===== src/rtl/mem_access_stage_pkg.sv =====
// Shared widths, timeout limit, FSM state encoding and MEM/WB payload for the
// memory-access pipeline stage.
package mem_access_stage_pkg;

  localparam int unsigned XLEN     = 64;
  localparam int unsigned REGIDX_W = 5;
  localparam int unsigned TIMEOUT  = 255;
  localparam int unsigned CNT_W    = 8;

  typedef enum logic {
    IDLE = 1'b0,
    WAIT = 1'b1
  } state_t;

  // Contents of the MEM/WB pipeline register.
  typedef struct packed {
    logic [XLEN-1:0]     read_data;
    logic [XLEN-1:0]     result;
    logic [REGIDX_W-1:0] inst2;
    logic                memtoreg;
    logic                regwrite;
  } memwb_t;

endpackage


===== src/rtl/mem_wb_reg.sv =====
// MEM/WB pipeline register.
// Ports: clk, rst_n (async active-low), load_en (capture d), bubble (clear to
// all-zero, wins over load_en), d (next payload), q (registered payload).
module mem_wb_reg
  import mem_access_stage_pkg::*;
(
  input  logic   clk,
  input  logic   rst_n,
  input  logic   load_en,
  input  logic   bubble,
  input  memwb_t d,
  output memwb_t q
);

  memwb_t data_q, data_d;

  // Bubble takes priority so a stalled or aborted op never writes back.
  always_comb begin : next_data
    data_d = data_q;
    if (bubble) begin
      data_d = '0;
    end else if (load_en) begin
      data_d = d;
    end
  end

  always_ff @(posedge clk or negedge rst_n) begin : data_reg
    if (!rst_n) begin
      data_q <= '0;
    end else begin
      data_q <= data_d;
    end
  end

  assign q = data_q;

endmodule


===== src/rtl/mem_access_stage.sv =====
// Memory-access pipeline stage: issues data-memory requests, stalls upstream
// until acknowledged (or until a timeout aborts the op), drives the branch
// redirect and feeds the MEM/WB register.
// Ports: clk, reset (async active-low); EXMEM_* pipeline inputs; dmem_req/we/
// addr/wdata request and dmem_ack/rdata response; PCSrc/branch_target redirect;
// stall to upstream; MEMWB_* register outputs; mem_err sticky timeout flag.
module mem_access_stage
  import mem_access_stage_pkg::*;
(
  input  logic                clk,
  input  logic                reset,
  input  logic [XLEN-1:0]     EXMEM_Result,
  input  logic [XLEN-1:0]     EXMEM_ReadData2,
  input  logic [XLEN-1:0]     EXMEM_out,
  input  logic                EXMEM_ZERO,
  input  logic [REGIDX_W-1:0] EXMEM_inst2,
  input  logic                EXMEM_Branch,
  input  logic                EXMEM_MemRead,
  input  logic                EXMEM_MemtoReg,
  input  logic                EXMEM_MemWrite,
  input  logic                EXMEM_Regwrite,
  output logic                dmem_req,
  output logic                dmem_we,
  output logic [XLEN-1:0]     dmem_addr,
  output logic [XLEN-1:0]     dmem_wdata,
  input  logic                dmem_ack,
  input  logic [XLEN-1:0]     dmem_rdata,
  output logic                PCSrc,
  output logic [XLEN-1:0]     branch_target,
  output logic                stall,
  output logic [XLEN-1:0]     MEMWB_ReadData,
  output logic [XLEN-1:0]     MEMWB_Result,
  output logic [REGIDX_W-1:0] MEMWB_inst2,
  output logic                MEMWB_MemtoReg,
  output logic                MEMWB_Regwrite,
  output logic                mem_err
);

  state_t           state_q, state_d;
  logic [CNT_W-1:0] cnt_q, cnt_d;
  logic             mem_err_q, mem_err_d;
  logic             mem_op;
  logic             is_read;
  logic             timeout;
  memwb_t           wb_d, wb_q;

  // Write wins when both control bits are set.
  assign mem_op  = EXMEM_MemRead | EXMEM_MemWrite;
  assign is_read = EXMEM_MemRead & ~EXMEM_MemWrite;

  // Next state, WAIT counter, sticky error and request.
  always_comb begin : fsm_next
    state_d   = state_q;
    cnt_d     = cnt_q;
    mem_err_d = mem_err_q;
    dmem_req  = 1'b0;
    timeout   = 1'b0;
    case (state_q)
      IDLE: begin
        dmem_req = mem_op;
        if (mem_op && !dmem_ack) begin
          state_d = WAIT;
          cnt_d   = '0;
        end
      end
      WAIT: begin
        dmem_req = 1'b1;
        if (dmem_ack) begin
          state_d = IDLE;
        end else if (cnt_q + CNT_W'(1) == CNT_W'(TIMEOUT)) begin
          // Abort once the count would reach TIMEOUT: the IDLE request cycle
          // plus the preceding WAIT cycles give TIMEOUT stalled cycles.
          timeout   = 1'b1;
          state_d   = IDLE;
          mem_err_d = 1'b1;
        end else begin
          cnt_d = cnt_q + CNT_W'(1);
        end
      end
    endcase
    // Reset silences the request even though the inputs may show a memory op.
    if (!reset) begin
      dmem_req = 1'b0;
      timeout  = 1'b0;
    end
  end

  // Request qualifiers, stall and branch redirect.
  always_comb begin : req_outputs
    dmem_we = dmem_req & EXMEM_MemWrite;
    stall   = dmem_req & ~dmem_ack & ~timeout;
    PCSrc   = EXMEM_Branch & EXMEM_ZERO & ~stall;
  end

  assign dmem_addr     = EXMEM_Result;
  assign dmem_wdata    = EXMEM_ReadData2;
  assign branch_target = EXMEM_out;

  always_ff @(posedge clk or negedge reset) begin : state_reg
    if (!reset) begin
      state_q   <= IDLE;
      cnt_q     <= '0;
      mem_err_q <= 1'b0;
    end else begin
      state_q   <= state_d;
      cnt_q     <= cnt_d;
      mem_err_q <= mem_err_d;
    end
  end

  assign mem_err = mem_err_q;

  // Payload presented to MEM/WB when the instruction completes.
  always_comb begin : wb_payload
    wb_d           = '0;
    wb_d.result    = EXMEM_Result;
    wb_d.inst2     = EXMEM_inst2;
    wb_d.memtoreg  = EXMEM_MemtoReg;
    wb_d.regwrite  = EXMEM_Regwrite;
    wb_d.read_data = is_read ? dmem_rdata : '0;
  end

  mem_wb_reg u_mem_wb_reg (
    .clk     (clk),
    .rst_n   (reset),
    .load_en (~stall),
    .bubble  (stall | timeout),
    .d       (wb_d),
    .q       (wb_q)
  );

  assign MEMWB_ReadData = wb_q.read_data;
  assign MEMWB_Result   = wb_q.result;
  assign MEMWB_inst2    = wb_q.inst2;
  assign MEMWB_MemtoReg = wb_q.memtoreg;
  assign MEMWB_Regwrite = wb_q.regwrite;

endmodule


===== config.mk =====
export PLATFORM = ihp-sg13g2
export DESIGN_NAME = mem_access_stage
export DESIGN_NICKNAME = d
export VERILOG_FILES = /design/src/rtl/mem_access_stage_pkg.sv /design/src/rtl/mem_wb_reg.sv /design/src/rtl/mem_access_stage.sv
export SDC_FILE = /design/constraint.sdc
export NUM_CORES = 1
export LEC_CHECK = 0
export BUFFER_PORTS_ARGS = -buffer_cell sg13g2_buf_2
export CAP_MARGIN = 5
export CORE_UTILIZATION = 44
export DETAILED_ROUTE_END_ITERATION = 12
export PLACE_DENSITY = 0.92
export SYNTH_ARGS = -nofsm -noshare
export SYNTH_HDL_FRONTEND = slang
export SYNTH_HIERARCHICAL = 1
export SYNTH_SLANG_ARGS = --single-unit

===== constraint.sdc =====
create_clock -name clk -period 1.5 [get_ports clk]
set_clock_uncertainty 0.05 [all_clocks]
set_input_delay 0.3 -clock clk [delete_from_list [all_inputs] [get_ports clk]]
set_output_delay 0.3 -clock clk [all_outputs]
set_load 0.05 [all_outputs]

---- After elaboration in Yosys (flattened, before gate mapping) ----
Cells that the tools add are included.
word-level totals
  register bits after elaboration ......... 145
  bits of input ports ..................... 270
cells by class
  add/sub/neg operators ................... 1
  equality and inequality tests ........... 5
  muxes and demuxes ....................... 17
  bitwise operators ....................... 13
  reductions and logical operators ........ 4
operator list
  operator               count
  $mux W135              2
  $mux W64               1
  $mux W8                3
  $pmux W8 S2            1
  $add A8 B1 Y8 const B  1
  $eq A8 B8 Y1 const B   1
  $mux W1                8
  $and A1 B1 Y1          6
  $ne A2 B2 Y1 const B   3
  $reduce_and A3 Y1      2
  $not A1 Y1             5
  $pmux W1 S2            2
  $ne A2 B1 Y1 const B   1
  $or A1 B1 Y1           2
  $logic_and A1 B1 Y1    1
  $logic_not A1 Y1       1

---- Logic depth before layout (Yosys ltp) ----
Gate-level depths: netlist of the first run.
  word-level depth ........................ 10
  mapped depth ............................ 11

---- By module ----
Netlist of the first run, hierarchy kept.
by module, submodules not included
  module            instances  cells each  area an instance (um^2)  seq. area each (um^2)
  mem_wb_reg        1          585         11365.4                  6613.5
  mem_access_stage  1          330         3075.4                   489.9

---- Least setup slack after synthesis of the first run ----
No wires, ideal clock.
  kind .................................... register to register
  start point ............................. reg state_q
  end point ............................... reg u_mem_wb_reg.data_q, in the netlist u_mem_wb_reg/q[60]
  arrival time ............................ 1.211 ns
  path slack .............................. 0.110 ns
  cell stages (with the launch flop) ...... 12
  period minus slack after synthesis ...... 1.390 ns
  cells stage by stage .................... dfrbpq_1 buf_8 nand4_1 or3_2 and2_1 buf_4 nand2_1 buf_16 buf_16 buf_16 nand2b_1 a21oi_2
between the ends
  cells in the longest elaborated chain, start to end .. 7
  elaborated cells between the ends (all ways) .. 11
  those cells by class .................... eq/ne (1); mux (5); bitwise (5)
ends and longest elaborated chain
  element                                                     line                     text
  start, declared                                             mem_access_stage.sv:39   state_t state_q, state_d;
  start signal, assigned                                      mem_access_stage.sv:105  state_q <= state_d;
  $not A1 Y1                                                  -
  $pmux W1 S2                                                 mem_access_stage.sv:58   case (state_q)
  $mux W1                                                     mem_access_stage.sv:82   if (!reset) begin
  $and A1 B1 Y1 (2 in series)                                 mem_access_stage.sv:91   stall = dmem_req & ~dmem_ack & ~timeout;
  $or A1 B1 Y1                                                mem_access_stage.sv:127  .bubble (stall | timeout),
  $ne A2 B1 Y1 (no source line) or $mux W135 (tied branches)  -
  end signal, assigned                                        mem_wb_reg.sv:31         data_q <= data_d;
  end, declared                                               mem_wb_reg.sv:15         memwb_t data_q, data_d;
Parallel ways exist; a longest one is shown, timed or not.
A chain may end at the register's enable or synchronous reset.

---- Worst setup path in the final report of the first run ----
  start point ............................. reg cnt_q[4]
  end point ............................... out PCSrc
between the ends
  cells in the longest elaborated chain, start to end .. 10
ends and longest elaborated chain
  element                 line                     text
  start, declared         mem_access_stage.sv:40   logic [CNT_W-1:0] cnt_q, cnt_d;
  start signal, assigned  mem_access_stage.sv:106  cnt_q <= cnt_d;
  $add A8 B1 Y8           mem_access_stage.sv:70   end else if (cnt_q + CNT_W'(1) == CNT_W'(TIMEOUT)) begin
  $eq A8 B8 Y1            mem_access_stage.sv:70
  $mux W1                 mem_access_stage.sv:70
  $mux W1                 mem_access_stage.sv:68   if (dmem_ack) begin
  $mux W1                 mem_access_stage.sv:58
  $mux W1                 mem_access_stage.sv:82
  $not A1 Y1              mem_access_stage.sv:91
  $and A1 B1 Y1           mem_access_stage.sv:91
  $not A1 Y1              mem_access_stage.sv:92   PCSrc = EXMEM_Branch & EXMEM_ZERO & ~stall;
  $and A1 B1 Y1           mem_access_stage.sv:92
  end, declared           mem_access_stage.sv:28   output logic PCSrc,
Every way passes these cells.

==> results of run 1 <==
==> report_power, final <==
group / switching [mW] / internal (mW)
logic: 1.08 / 0.627
registers: 0.0993 / 5.53
clock network: 1.38 / 3.19
total: 2.56 / 9.34
==> what timing repair did <==
item                                    in CTS  in global routing
setup buffers                                8                  3
gates cloned                                 0                  0
endpoints found under the setup margin       9                124
gates resized for setup                     14                105
pin swaps                                    3                  3
==> per-stage QoR <==
stage,total power [mW],std cells,util [%]
3_5_place_dp,7.26,1148,51.6
2_1_floorplan,7.05,915,-
6_report,11.9,1223,58.6
3_3_place_gp,7.22,1147,51.5
4_1_cts,11.9,1220,56.9
5_1_grt,12.3,1223,58.6
==> final cells by class <==
type                    count  share of cell area [%]
flip-flops and latches    145                    37.8
clock buffers              49                    8.00
repair buffers            491                    26.7
clock inverters            15                   0.434
multi-input cells         520                    26.9
inverters                   3                  0.0868
==> cell usage in the layout (no fill, tap or decap), drive strengths merged <==
master	netlist	final
nand3	3	3
a21oi	141	141
nand2b	137	137
or2	2	2
nand2	141	141
or3	1	1
nor2b	3	3
nor2	1	1
nand4	3	3
a21o	4	4
inv	3	18
buf	247	540
dfrbpq	145	145
nand3b	1	1
nor3	5	5
o21ai	7	7
and2	69	69
nor4	2	2
==> sequential cells by signal (all words and copies together), names as in the netlist <==
name            count
u_mem_wb_reg/q    135
state_q             1
cnt_q               8
mem_err             1
==> worst min path at each step <==
stage	slack, ps	to	from
4_1_cts	40	u_mem_wb_reg/q[34]$_DFFE_PN0P_	EXMEM_Result[27]
3_3_place_gp	230	cnt_q[7]$_DFFE_PN0P_	cnt_q[7]$_DFFE_PN0P_
2_1_floorplan	210	cnt_q[7]$_DFFE_PN0P_	cnt_q[7]$_DFFE_PN0P_
3_5_place_dp	220	mem_err$_DFFE_PN0P_	mem_err$_DFFE_PN0P_
6_report	70	u_mem_wb_reg/q[1]$_DFFE_PN0P_	EXMEM_MemtoReg
5_1_grt	30	u_mem_wb_reg/q[5]$_DFFE_PN0P_	EXMEM_inst2[3]
==> worst max-delay path: stages, from the launching register on <==
cell and delay [ps]:
dfrbpq_2 190, nand4_1 150, or3_2 220, and2_2 110
buf_8 80, a21oi_2 80, buf_8 100
==> cells by family (layout without fill, tap and decap cells) <==
| family | Yosys count | after routing | share of synthesized area [%] |
|---|---|---|---|
| flip-flops | 145 | 145 | 49.2 |
| AO/OA/AOI/OAI | 152 | 152 | 12.3 |
| AND/OR/NAND/NOR | 368 | 368 | 21.5 |
| buffers and inverters | 250 | 558 | 16.9 |
==> layer usage <==
metal | track usage, % | up-vias
Metal5 | 0.478 | -
Metal2 | 22.2 | 3315
Metal3 | 18.7 | 139
Metal1 | - | 3457
Metal4 | 0.0653 | 16
==> impl_metrics.py, run 1 <==
metrics = {
    "outcome": {
        "status": "finished, violations left",
        "violations": "fanout limit, setup timing",
    },
    "job": {
        "drv_cap": 0,
    },
    "yosys": {
        "yosysMostFrequentCell": "buf_1",
        "synth_top_area_share_pct": 49.2,
        "synth_cell_type_count": 24,
        "synth_common_cells": "buf_1, dfrbpq_1, nand2_1",
        "ys_warn_count": 4,
        "synthesis.area_um2": 14400,
        "synth_top_area_cell": "dfrbpq_1",
        "synth_ff_type": "dfrbpq_1",
        "synth_cells": 915,
        "ys_seq_elements": 145,
        "avgSynthCellArea_um2": 15.8,
        "syn_nets": 1185,
        "ys_seq_area_share_pct": 49.2,
        "ys_top_cells_by_area": "dfrbpq_1, buf_1, nand2b_1, a21oi_2, nand2_1",
    },
    "layout": {
        "nNetsFinal": 1480,
        "syn2layout_area_growth_pct": 30.2,
        "fin_area_um2": 18800,
        "layout-drive-gt1-share_pct": 49.0,
        "antenna_cells": 0,
        "seq_area_um2": 7110,
        "multiInputGateArea_um2": 5060,
        "n_fill_cell": 1611,
    },
    "timing": {
        "rsz0062_at_grt": "true",
        "hold_violations": 0,
        "fin_tns_setup_ps": -275,
        "setup_viol": 2,
        "worstMarginPinSlew_ps": 337,
        "whs_ps": 65.3,
        "finalWorstSetupSlack_ps": -139,
        "fmax_mhz": 610,
        "slew_headroom_pct": 86.6,
        "fanout_violations": 1,
        "fin_crit_sh_pct": 109,
        "drv_slew": 0,
        "fin_crit_ps": 1640,
    },
    "worst_setup_path": {
        "reg2reg_from": "cnt_q[4]$_DFFE_PN0P_",
        "critical_path_class": "reg -> out",
        "rr_endpoint": "u_mem_wb_reg/q[57]$_DFFE_PN0P_",
        "r2r_cells": 10,
        "cp-startpoint": "cnt_q[4]$_DFFE_PN0P_",
        "end_kind": "output pin",
        "crit_fanout": 4,
        "cp.arrival_ps": 1290,
        "critPathLaunchType": "register",
        "cp-endpoint": "PCSrc",
        "reg2reg_slack_ps": 40,
        "required_ps": 1150,
    },
    "placed_design": {
        "port_buffers": 345,
        "finalWeightedCongestion": 0.624,
        "placed_area_um2": 16500,
        "preCtsSetupSlack_ps": -0.527,
        "dpl.hpwl_mm": 30.7,
    },
    "grt": {
        "grt_pass1_vias": 7355,
        "grt_remaining_overflow": 0,
        "grt_pass1_wl_mm": 55.1,
        "grt_max_degree": 17,
        "track_usage_pct": 10.3,
        "antenna_found_initial": 0,
    },
    "pwr": {
        "p_leak_nw": 1010,
        "peakVddDrop_v": 0.00664,
        "p_per_area_nw_per_um2": 633,
    },
    "die": {
        "die_y_um": 216,
        "pin_count": 602,
        "start_util_pct": 45.0,
        "core_um2": 32100,
        "taps": 0,
        "die_w_um": 216,
        "dieArea_um2": 46700,
        "rows": 47,
    },
    "clocking": {
        "clock_latency_ps": 360,
        "cts-htree-levels": 5,
        "cts-root-buf": "buf_8",
        "cts_sinks": 145,
        "clk_path_buf_depth": 3,
        "path_clk_slew_ps": 30,
        "cts_hold_buffers": 0,
        "cts_tree": "built",
        "cts_made_buffers": 49,
    },
    "drt": {
        "avgRoutedWirePerCell_um": 31.6,
        "vias": 6927,
        "routed_wl_mm": 38.6,
        "wl_metal2_mm": 18.5,
        "routed.top_layer": "Metal5",
        "viasPerCell": 5.66,
        "drc": 0,
        "ant_nets": 0,
        "wl_metal4_um": 740,
        "first_pass_iters": 4,
        "detail_route.iter0.violations": 308,
        "wl_metal3_mm": 18.9,
    },
    "worst_hold_path": {
        "hold_path.class": "in -> reg",
        "hold_depth": 3,
    },
}
Note: power is estimated with default switching activity, not from simulation.
==> inputs of run 2 (changes only) <==
CORE_ASPECT_RATIO = 1.25   (was default)
CORE_UTILIZATION = 45   (was 44)
CTS_BUF_LIST = sg13g2_buf_8   (was default)
PLACE_DENSITY = 0.94   (was 0.92)
==> impl_metrics.py, run 2 (synthesis results as in run 1) <==
metrics = {
    "die": {
        "start_util_pct": 46.0,
        "taps": 0,
        "core_um2": 31400,
        "die_y_um": 235,
        "pin_count": 602,
        "dieArea_um2": 45900,
        "rows": 52,
        "die_w_um": 195,
    },
    "drt": {
        "vias": 7780,
        "wl_metal3_mm": 19.1,
        "first_pass_iters": 5,
        "drc": 0,
        "avgRoutedWirePerCell_um": 34.3,
        "ant_nets": 0,
        "wl_metal4_mm": 2.05,
        "routed_wl_mm": 43.6,
        "detail_route.iter0.violations": 619,
        "wl_metal2_mm": 22.2,
        "viasPerCell": 6.12,
    },
    "grt": {
        "grt_max_degree": 17,
        "antenna_found_initial": 0,
        "track_usage_pct": 10.6,
        "grt_pass1_vias": 7419,
        "grt_pass1_wl_mm": 55.3,
        "grt_remaining_overflow": 0,
    },
    "layout": {
        "largest_reg_flops": 135,
        "n_fill_cell": 1368,
        "antenna_cells": 0,
        "final_cell_mix": "buf_2, dfrbpq_1, nand2b_1, buf_8, a21oi_2",
        "layout_commonest_cell": "buf_2",
        "layout-drive-gt1-share_pct": 52.4,
        "nNetsFinal": 1529,
        "syn2layout_area_growth_pct": 38.5,
    },
    "pwr": {
        "p_leak_nw": 944,
        "peakVddDrop_v": 0.00648,
        "p_per_area_nw_per_um2": 567,
    },
    "worst_setup_path": {
        "crit_family": "simple AND/OR/NAND/NOR gates",
        "crit_buf_inv": 3,
        "required_ps": 1150,
        "crit_top_cell": "buf_8",
        "r2r_cells": 11,
        "crit_fanout": 5,
        "slowest_delay_ps": 190,
        "cp.depth": 7,
        "critical_path_class": "reg -> out",
        "crit_chain": "nand4_1 > buf_1 > or3_2 > and2_2 > buf_8 > and2_1 > buf_8",
        "end_kind": "output pin",
        "reg2reg_slack_ps": -120,
        "critPathLaunchType": "register",
        "cp.arrival_ps": 1300,
        "cp_slowest_cell": "dfrbpq_2",
    },
    "timing": {
        "setup_viol": 73,
        "fin_crit_sh_pct": 110,
        "worstMarginPinSlew_ps": 376,
        "hold_violations": 0,
        "fanout_violations": 1,
        "finalWorstSetupSlack_ps": -151,
        "whs_ps": 128,
        "fmax_mhz": 606,
        "fin_crit_ps": 1650,
        "drv_slew": 0,
        "rsz0062_at_grt": "true",
        "slew_headroom_pct": 85.0,
    },
    "clocking": {
        "cts_hold_buffers": 0,
        "path_clk_slew_ps": 30,
        "cts_made_buffers": 49,
        "cts-htree-levels": 5,
        "clk_path_buf_depth": 3,
        "cts_sinks": 145,
        "cts_tree": "built",
        "cts-root-buf": "buf_8",
        "clock_latency_ps": 300,
    },
    "worst_hold_path": {
        "hold_depth": 3,
        "hold_path.class": "in -> reg",
    },
    "placed_design": {
        "finalWeightedCongestion": 0.622,
        "preCtsSetupSlack_ps": -281,
        "dpl.hpwl_mm": 30.0,
        "port_buffers": 345,
    },
    "outcome": {
        "violations": "fanout limit, setup timing",
        "status": "finished, violations left",
    },
    "job": {
        "drv_cap": 0,
    },
}
run 2: cell types whose count changed in the layout (fill, tap and decap cells not counted), moves of 9 or more:
cell / delta
buf_1: +33
buf_4: -9
a21oi_2: +12
a21oi_1: -12
buf_8: +35
buf_2: -14
nand2_1: -42
nand2_2: +42
run 2: timing repair:
action	4_1_cts	5_1_grt
setup endpoints to repair	49	114
gates resized for setup	13	239
pin swaps	5	49
setup buffers	35	23
run 2: per-stage QoR:
stage	total power [mW]	std cells	TNS [ps]	cell area, µm²	util, %
after detailed placement	7.26	1163	-4190	16600	52.7
after global placement	7.22	1160	0	16600	52.7
after global routing	11.6	1272	-10510	20000	63.7
after floorplan	7.05	915	0	14400	-
final	11.3	1272	-3050	20000	63.7
after CTS	11.0	1259	-366	18100	57.6
run 2: per-layer routing:
layer,vias up,global-route usage (%),share of wire [%]
Metal1,3562,-,-
Metal4,12,0.322,4.7
Metal5,-,0.325,0.71
Metal2,3817,25.2,51
Metal3,389,17.6,44
run 2: area by class of cell:
class	instances	area, µm²	area share, %
Multi-Input combinational cell	520	5270	26.4
Inverter	3	16.3	0.0816
Timing Repair Buffer	540	6360	31.8
Clock buffer	49	1160	5.78
Sequential cell	145	7110	35.6
Clock inverter	15	81.6	0.408
run 2: tightest hold or removal path: cells and delay by family:
kind	cells	cell delay, ps
AO/OA/AOI/OAI	1	50
buffers and inverters	1	70
AND/OR/NAND/NOR	1	30
run 2: worst paths after layout:
check,start,end
max in group asynchronous,reset,u_mem_wb_reg/q[72]$_DFFE_PN0P_
worst min-delay path,EXMEM_Result[12],u_mem_wb_reg/q[19]$_DFFE_PN0P_
worst max register to register,cnt_q[6]$_DFFE_PN0P_,u_mem_wb_reg/q[41]$_DFFE_PN0P_
worst min register to register,u_mem_wb_reg/q[65]$_DFFE_PN0P_,u_mem_wb_reg/q[65]$_DFFE_PN0P_
min in group asynchronous,reset,cnt_q[0]$_DFFE_PN0P_
worst max-delay path,cnt_q[6]$_DFFE_PN0P_,stall
run 2: report_power, final:
group,internal (mW),switching [mW]
clock,2.42,1.36
sequential,5.52,0.107
combinational,0.774,1.16
==> inputs of run 3 (changes only) <==
clock period = 1.6 ns   (was 1.5 ns; I/O delays follow)
==> impl_metrics.py, run 3 (synthesis results as in run 1) <==
metrics = {
    "clocking": {
        "cts-htree-levels": 5,
        "path_clk_slew_ps": 30,
        "clk_path_buf_depth": 3,
        "cts_tree": "built",
        "cts_made_buffers": 49,
        "cts_sinks": 145,
        "cts-root-buf": "buf_8",
        "clock_latency_ps": 300,
    },
    "layout": {
        "final_cell_mix": "buf_2, nand2_1, dfrbpq_1, nand2b_1, buf_1",
        "n_fill_cell": 1578,
        "layout_commonest_cell": "buf_2",
        "syn2layout_area_growth_pct": 22.4,
        "nNetsFinal": 1471,
        "antenna_cells": 0,
        "largest_reg_flops": 135,
        "fin_area_um2": 17700,
        "layout-drive-gt1-share_pct": 43.6,
    },
    "die": {
        "core_um2": 31400,
        "die_w_um": 195,
        "start_util_pct": 46.0,
        "dieArea_um2": 45900,
        "die_y_um": 235,
        "pin_count": 602,
        "rows": 52,
        "taps": 0,
    },
    "drt": {
        "avgRoutedWirePerCell_um": 30.3,
        "first_pass_iters": 4,
        "drc": 0,
        "ant_nets": 0,
        "detail_route.iter0.violations": 567,
        "routed_wl_mm": 36.8,
        "viasPerCell": 5.72,
        "vias": 6947,
    },
    "grt": {
        "grt_pass1_wl_mm": 54.2,
        "grt_pass1_vias": 7332,
        "grt_remaining_overflow": 0,
        "track_usage_pct": 10.4,
        "antenna_found_initial": 0,
        "grt_max_degree": 17,
    },
    "worst_setup_path": {
        "cp-startpoint": "cnt_q[1]$_DFFE_PN0P_",
        "critPathLaunchType": "register",
        "rr_endpoint": "u_mem_wb_reg/q[67]$_DFFE_PN0P_",
        "crit_fanout": 5,
        "cp.arrival_ps": 1260,
        "critical_path_class": "reg -> out",
        "end_kind": "output pin",
        "reg2reg_slack_ps": 90,
        "required_ps": 1230,
        "r2r_cells": 10,
        "reg2reg_from": "cnt_q[1]$_DFFE_PN0P_",
        "cp-endpoint": "PCSrc",
    },
    "outcome": {
        "status": "finished, violations left",
        "violations": "fanout limit, setup timing",
    },
    "timing": {
        "whs_ps": 142,
        "rsz0062_at_grt": "true",
        "fmax_mhz": 614,
        "worstMarginPinSlew_ps": 394,
        "setup_viol": 2,
        "fin_crit_sh_pct": 102,
        "drv_slew": 0,
        "slew_headroom_pct": 84.3,
        "fanout_violations": 1,
        "finalWorstSetupSlack_ps": -27.4,
        "fin_crit_ps": 1630,
        "hold_violations": 0,
    },
    "placed_design": {
        "port_buffers": 345,
        "dpl.hpwl_mm": 30.0,
        "placed_area_um2": 16300,
        "preCtsSetupSlack_ps": 47.8,
        "finalWeightedCongestion": 0.616,
    },
    "worst_hold_path": {
        "hold_depth": 3,
        "hold_path.class": "in -> reg",
    },
    "pwr": {
        "p_leak_nw": 1020,
        "peakVddDrop_v": 0.00789,
        "p_per_area_nw_per_um2": 577,
    },
    "job": {
        "drv_cap": 0,
    },
}
run 3: cell types whose count changed in the layout (fill, tap and decap cells not counted), sizes merged:
cell and change:
buf -58
run 3: cell type report:
type | instances | area, µm² | share of cell area (%)
Clock inverter | 15 | 81.6 | 0.462
Multi-Input combinational cell | 520 | 4890 | 27.7
Inverter | 3 | 16.3 | 0.0924
Sequential cell | 145 | 7120 | 40.2
Clock buffer | 49 | 1160 | 6.54
Timing Repair Buffer | 482 | 4420 | 25.0
run 3: metal layers:
layer,vias up,part of all wire [%],routed length (µm),global-route usage (%)
Metal5,-,0.91,336,0.332
Metal4,12,2.5,907,0.508
Metal2,3333,49,18100,23.8
Metal1,3425,-,-,-
Metal3,177,47,17400,17.7
run 3: power by group:
part	total [mW]	switching [mW]	internal, mW
registers	5.27	0.0918	5.18
logic	1.49	0.982	0.510
clock network	3.45	1.18	2.27
total	10.2	2.25	7.96
run 3: how the worst min path moves through the flow:
stage	startpoint	to
after global routing	EXMEM_Regwrite	u_mem_wb_reg/q[0]$_DFFE_PN0P_
after detailed placement	cnt_q[7]$_DFFE_PN0P_	cnt_q[7]$_DFFE_PN0P_
final	EXMEM_inst2[1]	u_mem_wb_reg/q[3]$_DFFE_PN0P_
after floorplan	cnt_q[7]$_DFFE_PN0P_	cnt_q[7]$_DFFE_PN0P_
after global placement	cnt_q[7]$_DFFE_PN0P_	cnt_q[7]$_DFFE_PN0P_
after CTS	EXMEM_Regwrite	u_mem_wb_reg/q[0]$_DFFE_PN0P_
run 3: worst max-delay path, cell delays in order, from the launching register on:
cell and delay (ps):
dfrbpq_2 190, nand4_1 170, or3_2 210, and2_2 100
buf_8 80, a21oi_2 90, buf_8 110
run 3: timing repair:
action | CTS | global route
hold buffers | 0 | 0
endpoints found under the hold margin | 0 | 0
endpoints found under the setup margin | 2 | 102
setup buffers | 5 | 2
resized for setup | 10 | 29
pin swaps | 2 | 2
run 3: metrics by stage:
step                      std cells  power (mW)  setup TNS (ps)  utilization (%)
after floorplan                 915        6.61               0                -
after global routing           1214        10.5            -239             56.3
final                          1214        10.2           -42.5             56.3
after CTS                      1212        10.2           -84.3             56.0
after detailed placement       1143        6.77               0             51.8
after global placement         1143        6.73               0             51.8
